**src/rtl/snd_sequencer.sv**
```systemverilog
// -----------------------------------------------------------------------------
// snd_sequencer
//
// Note sequencer for the I2S audio path. A small writable note table is stepped
// through once started. For each entry the sequencer drives the sound generator's
// volume and period for dur * TICKS_PER_UNIT frame ticks, then moves to the next
// entry, loops back to entry 0, or finishes.
//
// Table entry layout (25 bits):
//   [24] end   last note of the sequence
//   [23:16] dur  duration in units; 0 marks a stop entry
//   [15:12] vol  volume
//   [11:0]  period
//
// Ports:
//   clk          system clock
//   reset_n      asynchronous active-low reset
//   wr_en        note table write strobe
//   wr_addr      note table write address
//   wr_data      note table write data
//   start        pulse: (re)start playback at entry 0
//   stop         pulse: abort playback and silence (wins over start)
//   loop_en      level: restart at entry 0 at an end condition
//   tick         one pulse per audio frame
//   snd_vol      volume to the sound generator
//   snd_period   period to the sound generator
//   busy         high while not idle
//   note_idx     index of the note currently applied
//   note_strobe  one-cycle pulse when a new note is applied
//   done         one-cycle pulse on natural completion
// -----------------------------------------------------------------------------
module snd_sequencer #(
  parameter int ADDR_W         = 4,
  parameter int TICKS_PER_UNIT = 122
) (
  input  logic              clk,
  input  logic              reset_n,
  input  logic              wr_en,
  input  logic [ADDR_W-1:0] wr_addr,
  input  logic [24:0]       wr_data,
  input  logic              start,
  input  logic              stop,
  input  logic              loop_en,
  input  logic              tick,
  output logic [3:0]        snd_vol,
  output logic [11:0]       snd_period,
  output logic              busy,
  output logic [ADDR_W-1:0] note_idx,
  output logic              note_strobe,
  output logic              done
);

  localparam int          DEPTH      = 1 << ADDR_W;
  localparam logic [15:0] PRESC_LAST = 16'(TICKS_PER_UNIT - 1);

  typedef enum logic [1:0] {
    S_IDLE,
    S_FETCH,
    S_LOAD,
    S_PLAY
  } state_t;

  state_t            r_state,     w_state_nxt;
  logic [ADDR_W-1:0] r_idx,       w_idx_nxt;
  logic [7:0]        r_dur_rem,   w_dur_rem_nxt;
  logic [15:0]       r_presc,     w_presc_nxt;
  logic              r_end,       w_end_nxt;
  logic [3:0]        r_vol,       w_vol_nxt;
  logic [11:0]       r_period,    w_period_nxt;
  logic [ADDR_W-1:0] r_note_idx,  w_note_idx_nxt;
  logic              r_strobe,    w_strobe_nxt;
  logic              r_done,      w_done_nxt;

  logic [24:0]       r_mem [DEPTH];
  logic [24:0]       r_rd_data;

  logic              w_rd_end;
  logic [7:0]        w_rd_dur;
  logic [3:0]        w_rd_vol;
  logic [11:0]       w_rd_period;

  assign w_rd_end    = r_rd_data[24];
  assign w_rd_dur    = r_rd_data[23:16];
  assign w_rd_vol    = r_rd_data[15:12];
  assign w_rd_period = r_rd_data[11:0];

  // NOTE: the table and its read register carry no reset -- RAM contents are
  // undefined until written, and a reset here would prevent RAM inference.
  // The read register samples r_idx every cycle; its value is only consumed in
  // LOAD, one cycle after FETCH presented the index. A same-address write in
  // that cycle returns the old word because the array updates after the read.
  always_ff @(posedge clk) begin
    if (wr_en) begin
      r_mem[wr_addr] <= wr_data;
    end
    r_rd_data <= r_mem[r_idx];
  end

  // NOTE: every next-value signal gets its hold/idle default before the case
  // statement, so no path through this block leaves a signal unassigned and
  // no latch is inferred.
  always_comb begin
    w_state_nxt    = r_state;
    w_idx_nxt      = r_idx;
    w_dur_rem_nxt  = r_dur_rem;
    w_presc_nxt    = r_presc;
    w_end_nxt      = r_end;
    w_vol_nxt      = r_vol;
    w_period_nxt   = r_period;
    w_note_idx_nxt = r_note_idx;
    w_strobe_nxt   = 1'b0;
    w_done_nxt     = 1'b0;

    if (stop) begin
      // Abort: silence but keep period and note index for inspection.
      w_state_nxt = S_IDLE;
      w_vol_nxt   = 4'd0;
    end else if (start) begin
      // Start or restart from entry 0 regardless of the current state.
      w_state_nxt = S_FETCH;
      w_idx_nxt   = '0;
    end else begin
      case (r_state)
        S_IDLE: begin
          w_state_nxt = S_IDLE;
        end

        S_FETCH: begin
          w_state_nxt = S_LOAD;
        end

        S_LOAD: begin
          if (w_rd_dur != 8'd0) begin
            w_vol_nxt      = w_rd_vol;
            w_period_nxt   = w_rd_period;
            w_note_idx_nxt = r_idx;
            w_dur_rem_nxt  = w_rd_dur;
            w_end_nxt      = w_rd_end;
            w_presc_nxt    = 16'd0;
            w_strobe_nxt   = 1'b1;
            w_state_nxt    = S_PLAY;
          end else if (loop_en && (r_idx != '0)) begin
            // Stop marker while looping: back to the top. Excluding idx 0
            // keeps a stop marker in entry 0 from spinning forever.
            w_idx_nxt   = '0;
            w_state_nxt = S_FETCH;
          end else begin
            w_vol_nxt   = 4'd0;
            w_done_nxt  = 1'b1;
            w_state_nxt = S_IDLE;
          end
        end

        S_PLAY: begin
          if (tick) begin
            if (r_presc == PRESC_LAST) begin
              w_presc_nxt = 16'd0;
              if (r_dur_rem == 8'd1) begin
                if (!r_end) begin
                  w_idx_nxt   = r_idx + 1'b1;  // wraps at the table size
                  w_state_nxt = S_FETCH;
                end else if (loop_en) begin
                  w_idx_nxt   = '0;
                  w_state_nxt = S_FETCH;
                end else begin
                  w_vol_nxt   = 4'd0;
                  w_done_nxt  = 1'b1;
                  w_state_nxt = S_IDLE;
                end
              end else begin
                w_dur_rem_nxt = r_dur_rem - 8'd1;
              end
            end else begin
              w_presc_nxt = r_presc + 16'd1;
            end
          end
        end

        default: begin
          w_state_nxt = S_IDLE;
        end
      endcase
    end
  end

  always_ff @(posedge clk or negedge reset_n) begin
    if (!reset_n) begin
      r_state    <= S_IDLE;
      r_idx      <= '0;
      r_dur_rem  <= 8'd0;
      r_presc    <= 16'd0;
      r_end      <= 1'b0;
      r_vol      <= 4'd0;
      r_period   <= 12'd0;
      r_note_idx <= '0;
      r_strobe   <= 1'b0;
      r_done     <= 1'b0;
    end else begin
      r_state    <= w_state_nxt;
      r_idx      <= w_idx_nxt;
      r_dur_rem  <= w_dur_rem_nxt;
      r_presc    <= w_presc_nxt;
      r_end      <= w_end_nxt;
      r_vol      <= w_vol_nxt;
      r_period   <= w_period_nxt;
      r_note_idx <= w_note_idx_nxt;
      r_strobe   <= w_strobe_nxt;
      r_done     <= w_done_nxt;
    end
  end

  assign snd_vol     = r_vol;
  assign snd_period  = r_period;
  assign busy        = (r_state != S_IDLE);
  assign note_idx    = r_note_idx;
  assign note_strobe = r_strobe;
  assign done        = r_done;

endmodule

```
**config.mk**
```make
export PLATFORM = asap7
export DESIGN_NAME = snd_sequencer
export DESIGN_NICKNAME = d
export VERILOG_FILES = /design/src/rtl/snd_sequencer.sv
export SDC_FILE = /design/constraint.sdc
export NUM_CORES = 1
export LEC_CHECK = 0
export BUFFER_PORTS_ARGS = -buffer_cell BUFx3_ASAP7_75t_R
export CAP_MARGIN = 20
export CORE_ASPECT_RATIO = 1.75
export CORE_MARGIN = 1
export CORE_UTILIZATION = 40
export CORNER = TC
export CTS_BUF_LIST = BUFx4_ASAP7_75t_R BUFx8_ASAP7_75t_R
export DETAILED_ROUTE_END_ITERATION = 6
export HOLD_SLACK_MARGIN = 3.0
export PLACE_DENSITY = 0.61
export SLEW_MARGIN = 20
export SYNTH_ARGS = -nofsm -noshare
export SYNTH_HDL_FRONTEND = slang
export SYNTH_SLANG_ARGS = --single-unit
```
**constraint.sdc**
```tcl
# times in ps, capacitances in fF
create_clock -name clk -period 449 [get_ports clk]
set_clock_uncertainty 15 [all_clocks]
set_input_delay 89.8 -clock clk [delete_from_list [all_inputs] [get_ports clk]]
set_output_delay 89.8 -clock clk [all_outputs]
set_load 5 [all_outputs]
```
== After elaboration in Yosys (flattened, before gate mapping) ==
Memory sizes are Yosys's and may differ from the RTL's. A register that Yosys moved wholly into a read port is not among the register bits.
Index checks and enable logic that the tools add are counted.
Storage, ports and cells
  flip-flop bits (word level): 53
  RAM bits: 400
  input port bits: 36
  output and inout port bits: 23
  logic and storage cells: 109
  memories kept: 1
Operators by class
  add/subtract/negate cells: 3
  eq/ne operators: 25
  mux-type cells: 54
  bitwise operators: 2
  reductions and logical operators: 14
Memories
  r_mem: words 16, width 25, read ports 1, clocked after Yosys merged registers in 1, write ports 1, RTL line 74  | logic [24:0] r_mem [DEPTH];
Operators by type and width (count)
  $mux W4: 17
  $mux W16: 3
  $mux W8: 4
  $pmux W16 S2: 1
  $ne A3 B3 Y1 const B: 10
  $ne A4 B4 Y1 const B: 5
  $mux W1: 18
  $add A16 B1 Y16 const B: 1
  $eq A16 B7 Y1 const B: 1
  $pmux W4 S2: 2
  $pmux W8 S2: 1
  $reduce_and A8 Y1: 2
  $mux W2: 6
  $eq A8 B1 Y1 const B: 1
  $ne A2 B2 Y1 const B: 4
  $pmux W2 S4: 1
  $reduce_bool A8 Y1: 1
  $sub A8 B1 Y8 const B: 1
  $reduce_and A7 Y1: 1
  $reduce_bool A3 Y1: 2
  $reduce_and A5 Y1: 1
  $add A4 B1 Y4 const B: 1
  $eq A2 B2 Y1 const B: 2
  $reduce_and A4 Y1: 1
  other kinds (9): 11

== Logic depth before layout (Yosys ltp) ==
Gate-level depths: netlist of the first run.
  depth after elaboration: 8
  gate-level depth with buffers: 8
  gate-level depth less buffers: 6

== Worst setup path before layout of the first run ==
No wires, ideal clock.
  path kind: input -> register
  start: input start
  end: register r_presc[6]
  setup time: 18.8 ps
  arrival: 286.4 ps
  required time: 415.2 ps
  slack: 128.8 ps
  stages on the path: 6
  path buffers: 1
  cell sequence: BUFx4f > OR2x2 > OR4x1 > OR4x2 > XOR2x2 > AND2x2
Between the ends
  longest elaborated chain between the ends: 2
RTL lines
  start, declared: RTL line 41  | input logic start,
  $not A1 Y1 (no source line)
  $reduce_and A5 Y1 (no source line)
  end signal, assigned: RTL line 202  | r_presc <= w_presc_nxt;
  end, declared: RTL line 66  | logic [15:0] r_presc, w_presc_nxt;
Every way passes these cells.
A chain may end at the register's enable or synchronous reset.

==> flow_summary.ini, run 1 <==
[clock_tree]
postCtsResizedCells = 0
numCtsBuffers = 51
path_clk_slew_ps = 16
cts_root_buf = BUFx8
postCtsHoldBufs = 1
cts_setup_buffers = 0
cts_sinks = 478
cts_max_path_buffers = 3
cts-htree-levels = 2
clk_latency_ps = 93
cts_tree = done

[critical_path]
crit_required_ps = 513
rrSetupSlack_ps = 74
cp_cell_sequence = BUFx3 -> BUFx10 -> OA211x2 -> OR3x1 -> OA211x2 -> AO21x1
timing.rr.end = r_rd_data[17]
critPathMaxStageDelay_ps = 64
arrival_ps = 439
cp-start-kind = flop
cp_max_fo = 72
cp_common_cell = OA211x2
crit_type = flop to flop
reg2reg_depth = 6
critPathSlowestCell = OA211x2
cp-end-kind = flop
reg2reg_from = r_idx[0]

[synthesis]
ys_seq_area_frac = 0.448
yosysMostFrequentCell = AO21x1
synth_commonest_cells = AO21x1, DFFHQNx1, NOR2x1, INVx1, OA211x2
synth_area_um2 = 321
async_flop_share = 0.111
yosysTopAreaCell = DFFHQNx1
ys.flop_type = DFFHQNx1
ys_ff_latch = 478
yosys_warnings = 1
syn_avg_cell_area_um2 = 0.128
netlist.area_leader.share = 0.386
netlist_instances = 2509
synth_cell_types = 45
synth_top_cells_by_area = DFFHQNx1, AO21x1, NOR2x1

[routing]
drtIter0Drc = 491
wire_per_inst_um = 2.40
finalWirelength_mm = 6.75
drc_errors = 0
first_pass_iters = 4
vias = 20800
drtAntennaViolNets = 0
viasPerCell = 7.37

[global_routing]
grt_pass1_wl_mm = 10.3
grt_pass1_vias = 19200
grt.total_usage = 0.0862
grt_max_degree = 130
grt-ovfl-total = 0

[final_layout]
nNetsFinal = 2540
final_cells = 2817
seq_area_um2 = 144
multi_input_area_um2 = 152
diodes = 0
drive_above_1_share = 0.206
layout.core_utilization = 0.426
area_growth_pct = 5.73
fillers = 3898

[sta]
rsz0062_at_grt = no
layout_setup_ws_ps = 74.2
tightest_slew_ps = 185
fmax_mhz = 2670
drv_slew = 0
whs_ps = 17.0
setup_viol = 0
fin_setup_tns_ps = 0
fin_crit_sh = 0.835
maxSlewHeadroom = 0.423
period_minus_slack_ps = 375
hold_viol = 0

[floorplan]
dieArea_um2 = 925
num_rows = 138
ios = 59
die_height_um = 39.5
core-area_um2 = 797
start_util = 0.403
die_w_um = 23.4

[power_and_ir_drop]
vdd_ir_drop_max_mv = 3.72
p_leak_nw = 273
power.density_nw_per_um2 = 11400

[status]
status = finished clean

[place]
dp.cells = 2726
io_buffers = 58
pre_cts_ws_ps = 84.3
hpwl_mm = 3.95
routabilityCongestion = 0.569

[worst_hold_path]
hold_path.class = input pin to asynchronous set/reset pin

[flow_run]
cap_viol_max_count = 0
==> stage by stage <==
stage | area, µm² | total power, mW
after floorplan | 324 | 2.80
after global placement | 326 | 2.90
after detailed placement | 326 | 2.91
after CTS | 340 | 3.89
after global routing | 340 | 3.99
final | 340 | 3.87
==> worst max-delay path by stage <==
stage	start	to	cells after the start
final	r_idx[0]	r_rd_data[17]	6
after global routing	r_idx[1]	r_rd_data[16]	5
after CTS	r_state[1]	snd_period[3]	5
after detailed placement	stop	snd_period[3]	6
after global placement	stop	snd_period[5]	6
after floorplan	start	r_presc[6]	6
==> kinds of logic (layout without fill, tap and decap cells) <==
family,Yosys count,count (layout),share of synthesized area
compound gates,829,829,0.254
simple gates,786,786,0.218
flops,478,478,0.448
buf+inv,412,392,0.0783
xor+xnor,3,3,0.00159
other cells,1,53,0.000136
==> flip-flops by register name (all words and copies together) (netlist names) <==
name         cells
r_state          2
r_end            1
r_idx            4
r_mem          400
note_strobe      1
r_dur_rem        8
snd_period      12
note_idx         4
r_rd_data       25
r_presc         16
snd_vol          4
done             1
==> per-layer routing <==
metal / wire length [µm] / vias up / track usage
M2: 2660 / 11500 / 0.196
M4: 550 / 114 / 0.0209
M3: 3380 / 888 / 0.183
M5: 156 / 0 / 0.0180
M1: - / 8276 / -
M7: 0 / - / 0
M6: 0 / 0 / 0
==> report_power, final <==
group | switching (mW) | internal (mW) | leakage [nW]
registers | 0.245 | 1.75 | 107
clock network | 0.444 | 0.545 | 18.0
logic | 0.353 | 0.534 | 148
total | 1.04 | 2.83 | 273
==> layout make-up <==
class,count,share of cell area
tie cells,53,0.00682
well taps,276,0.0237
flip-flops and latches,478,0.424
clock inverters,13,0.00348
clock buffers,77,0.0371
multi-input cells,1618,0.448
inverters,205,0.0265
repair buffers,97,0.0308
==> worst max-delay path, delay by kind of cell, from the launching register on <==
family / cells / cell delay [ps]
flops: 1 / 56
buf+inv: 2 / 77
simple gates: 1 / 32
compound gates: 3 / 134
==> layout by cell type, fill, tap and decap left out, types with 5 or more instances in the layout <==
cell / instances
OR2x2: 33
OR4x1: 7
INVx1: 203
AND4x1: 16
AND3x1: 26
OR3x1: 46
INVx2: 7
BUFx3: 69
TIEHIx1: 53
OA21x2: 58
BUFx4: 12
DFFHQNx1: 425
BUFx8: 65
AND2x2: 45
NOR2x1: 411
AOI21x1: 9
OR5x1: 6
INVx3: 5
NAND2x1: 179
AND5x1: 5
DFFASRHQNx1: 53
BUFx6f: 24
OA211x2: 182
AO21x1: 509
OAI21x1: 55
Note: power is estimated with default switching activity, not from simulation.
==> run 2, diff against run 1 <==
- ABC_AREA: not set -> 1
- PLACE_DENSITY: 0.61 -> 0.64
- clock period: 449 -> 320 ps (I/O delays scaled with it)
==> run 2 against run 1 <==
  * Fmax is 18% higher
  * Synthesized cell count decreased by 3.9%
  * Clock power up 41%
  * Sequential share of layout area fell by 0.078 points
==> flow_summary.ini, run 2 <==
[power_and_ir_drop]
sw_frac_of_total = 0.265
p_leak_nw = 276
power.share.combinational = 0.224
vdd_ir_drop_max_mv = 8.43
power.density_nw_per_um2 = 15600
p_seq_frac = 0.516
switchingPower_mw = 1.41
p_total_mw = 5.32
clkPwrFrac = 0.261
p_int_mw = 3.91

[global_routing]
grt.total_usage = 0.0892
grt_max_degree = 102
grt-ovfl-total = 0
grt_pass1_wl_mm = 10.4
grt_pass1_vias = 19200

[floorplan]
die_height_um = 39.1
ios = 59
dieArea_um2 = 907
die_w_um = 23.2
start_util = 0.402
core-area_um2 = 783
num_rows = 137

[clock_tree]
cts_tree = done
postCtsResizedCells = 0
numCtsBuffers = 50
clk_latency_ps = 88
cts_max_path_buffers = 3
path_clk_slew_ps = 16
cts_sinks = 478
cts_root_buf = BUFx8
cts-htree-levels = 2

[critical_path]
cp-start-kind = flop
reg2reg_depth = 6
arrival_ps = 373
cp-end-kind = flop
crit_type = flop to flop
rrSetupSlack_ps = 2
critPathLaunch = r_idx[0]
crit_required_ps = 375
reg2reg_from = r_idx[0]
cp_max_fo = 101
timing.rr.end = r_rd_data[16]

[final_layout]
fillers = 3659
area_growth_pct = 8.25
diodes = 0
nNetsFinal = 2522
fin_area_um2 = 340
largest_register_ffs = 400
drive_above_1_share = 0.134
seq_area_um2 = 144
top_regs = r_mem x400, r_rd_data x25, r_presc x16
multi_input_area_um2 = 152
regMostFlops = r_mem
final_common_cell = AO21x1
layout_common_cells = AO21x1, NOR2x1, DFFHQNx1, NAND2x1, BUFx3

[routing]
vias = 20900
wire_per_inst_um = 2.44
finalWirelength_mm = 6.82
drtAntennaViolNets = 0
drtIter0Drc = 417
drc_errors = 0
viasPerCell = 7.46
first_pass_iters = 4

[sta]
fin_crit_sh = 0.994
drv_slew = 0
hold_viol = 0
fmax_mhz = 3140
period_minus_slack_ps = 318
rsz0062_at_grt = yes
maxSlewHeadroom = 0.632
setup_viol = 0
tightest_slew_ps = 118

[place]
hpwl_mm = 4.08
dpl_cell_area_um2 = 324
io_buffers = 58
routabilityCongestion = 0.540

[worst_hold_path]
min_delay_path_depth = 3
hold_path.class = input pin to flop
min_to = r_mem[3][8]
hold_start = wr_data[8]

[synthesis]
yosysMostFrequentCell = AO21x1
ys_seq_area_frac = 0.458
yosysTopAreaCell = DFFHQNx1
syn_avg_cell_area_um2 = 0.130
synth_area_um2 = 314
synth_cell_types = 34
synth_commonest_cells = AO21x1, NOR2x1, DFFHQNx1, BUFx2, NAND2x1
yosys_warnings = 1
netlist.area_leader.share = 0.394
netlist_instances = 2412
ys.flop_type = DFFHQNx1
synth_top_cells_by_area = DFFHQNx1, AO21x1, NOR2x1
async_flop_share = 0.111
ys_ff_latch = 478

[flow_run]
cap_viol_max_count = 0

[status]
status = finished clean
[run 2: cell types whose count changed in the layout (fill, tap and decap cells not counted), moves of 51 or more]
cell	change
OA21x2	-51
AO21x1	+292
AOI21x1	+68
NAND2x1	-75
OA211x2	-182
INVx1	-134
[run 2: cell families (layout without fill, tap and decap cells)]
| family | count (synthesis) | count (layout) | synth area share |
|---|---|---|---|
| AND/OR/NAND/NOR | 689 | 689 | 0.196 |
| AO/OA/AOI/OAI | 967 | 967 | 0.284 |
| buffers and inverters | 270 | 330 | 0.0579 |
| XOR/XNOR | 7 | 7 | 0.00357 |
| other | 1 | 53 | 0.000139 |
| flip-flops | 478 | 478 | 0.458 |
[run 2: power groups by stage]
stage | sequential (mW) | combinational [mW] | clock [mW]
2_1_floorplan | 2.76 | 1.04 | 0
3_3_place_gp | 2.79 | 1.16 | 0
3_5_place_dp | 2.80 | 1.17 | 0
4_1_cts | 2.74 | 1.19 | 1.40
5_1_grt | 2.77 | 1.25 | 1.45
6_report | 2.74 | 1.19 | 1.39
[run 2: cell type report]
| cell class | count | share of cell area |
|---|---|---|
| Multi-Input combinational cell | 1663 | 0.447 |
| Sequential cell | 478 | 0.423 |
| Timing Repair Buffer | 165 | 0.0496 |
| Clock buffer | 86 | 0.0391 |
| Tap cell | 274 | 0.0235 |
| Inverter | 75 | 0.0102 |
| Tie cell | 53 | 0.00681 |
| Clock inverter | 4 | 0.000728 |
[run 2: worst max path at each step]
stage	endpoint	slack (ps)
after CTS	r_presc[3]	8
after floorplan	r_presc[1]	26
final	r_rd_data[16]	2
after detailed placement	r_presc[13]	-0.9
after global placement	r_presc[13]	5
after global routing	r_rd_data[16]	-2
[run 2: per-stage QoR]
| step | utilization | setup TNS, ps | std cells | hold WS [ps] | setup WS [ps] |
|---|---|---|---|---|---|
| floorplan | - | 0 | 2464 | 27.8 | 25.6 |
| global placement | 0.414 | 0 | 2672 | 49.5 | 4.61 |
| detailed placement | 0.414 | -1.73 | 2672 | 50.6 | -0.881 |
| CTS | 0.435 | 0 | 2796 | 7.48 | 7.59 |
| global route | 0.435 | -1.69 | 2798 | 7.90 | -1.69 |
| finish | 0.435 | 0 | 2798 | 13.2 | 1.82 |
[run 2: critical path: stages, from the launching register on]
cell and delay [ps]:
DFFASRHQNx1 89, BUFx24 54, AO21x1 37, AO21x1 22, AO21x1 22, AND2x2 22
OAI21x1 11
[run 2: routing by layer]
| layer | global-route usage | wire length (µm) | up-vias |
|---|---|---|---|
| M1 | - | - | 8177 |
| M2 | 0.200 | 2520 | 11600 |
| M3 | 0.200 | 3600 | 1002 |
| M4 | 0.0134 | 555 | 107 |
| M5 | 0.0167 | 142 | 0 |
| M6 | 0 | 0 | 0 |
| M7 | 0 | 0 | - |
[run 2: timing repair]
action	4_1_cts	5_1_grt
pin swaps	0	1
setup buffers	1	2
hold buffers	33	0
setup endpoints to repair	3	4
endpoints found under the hold margin	455	0
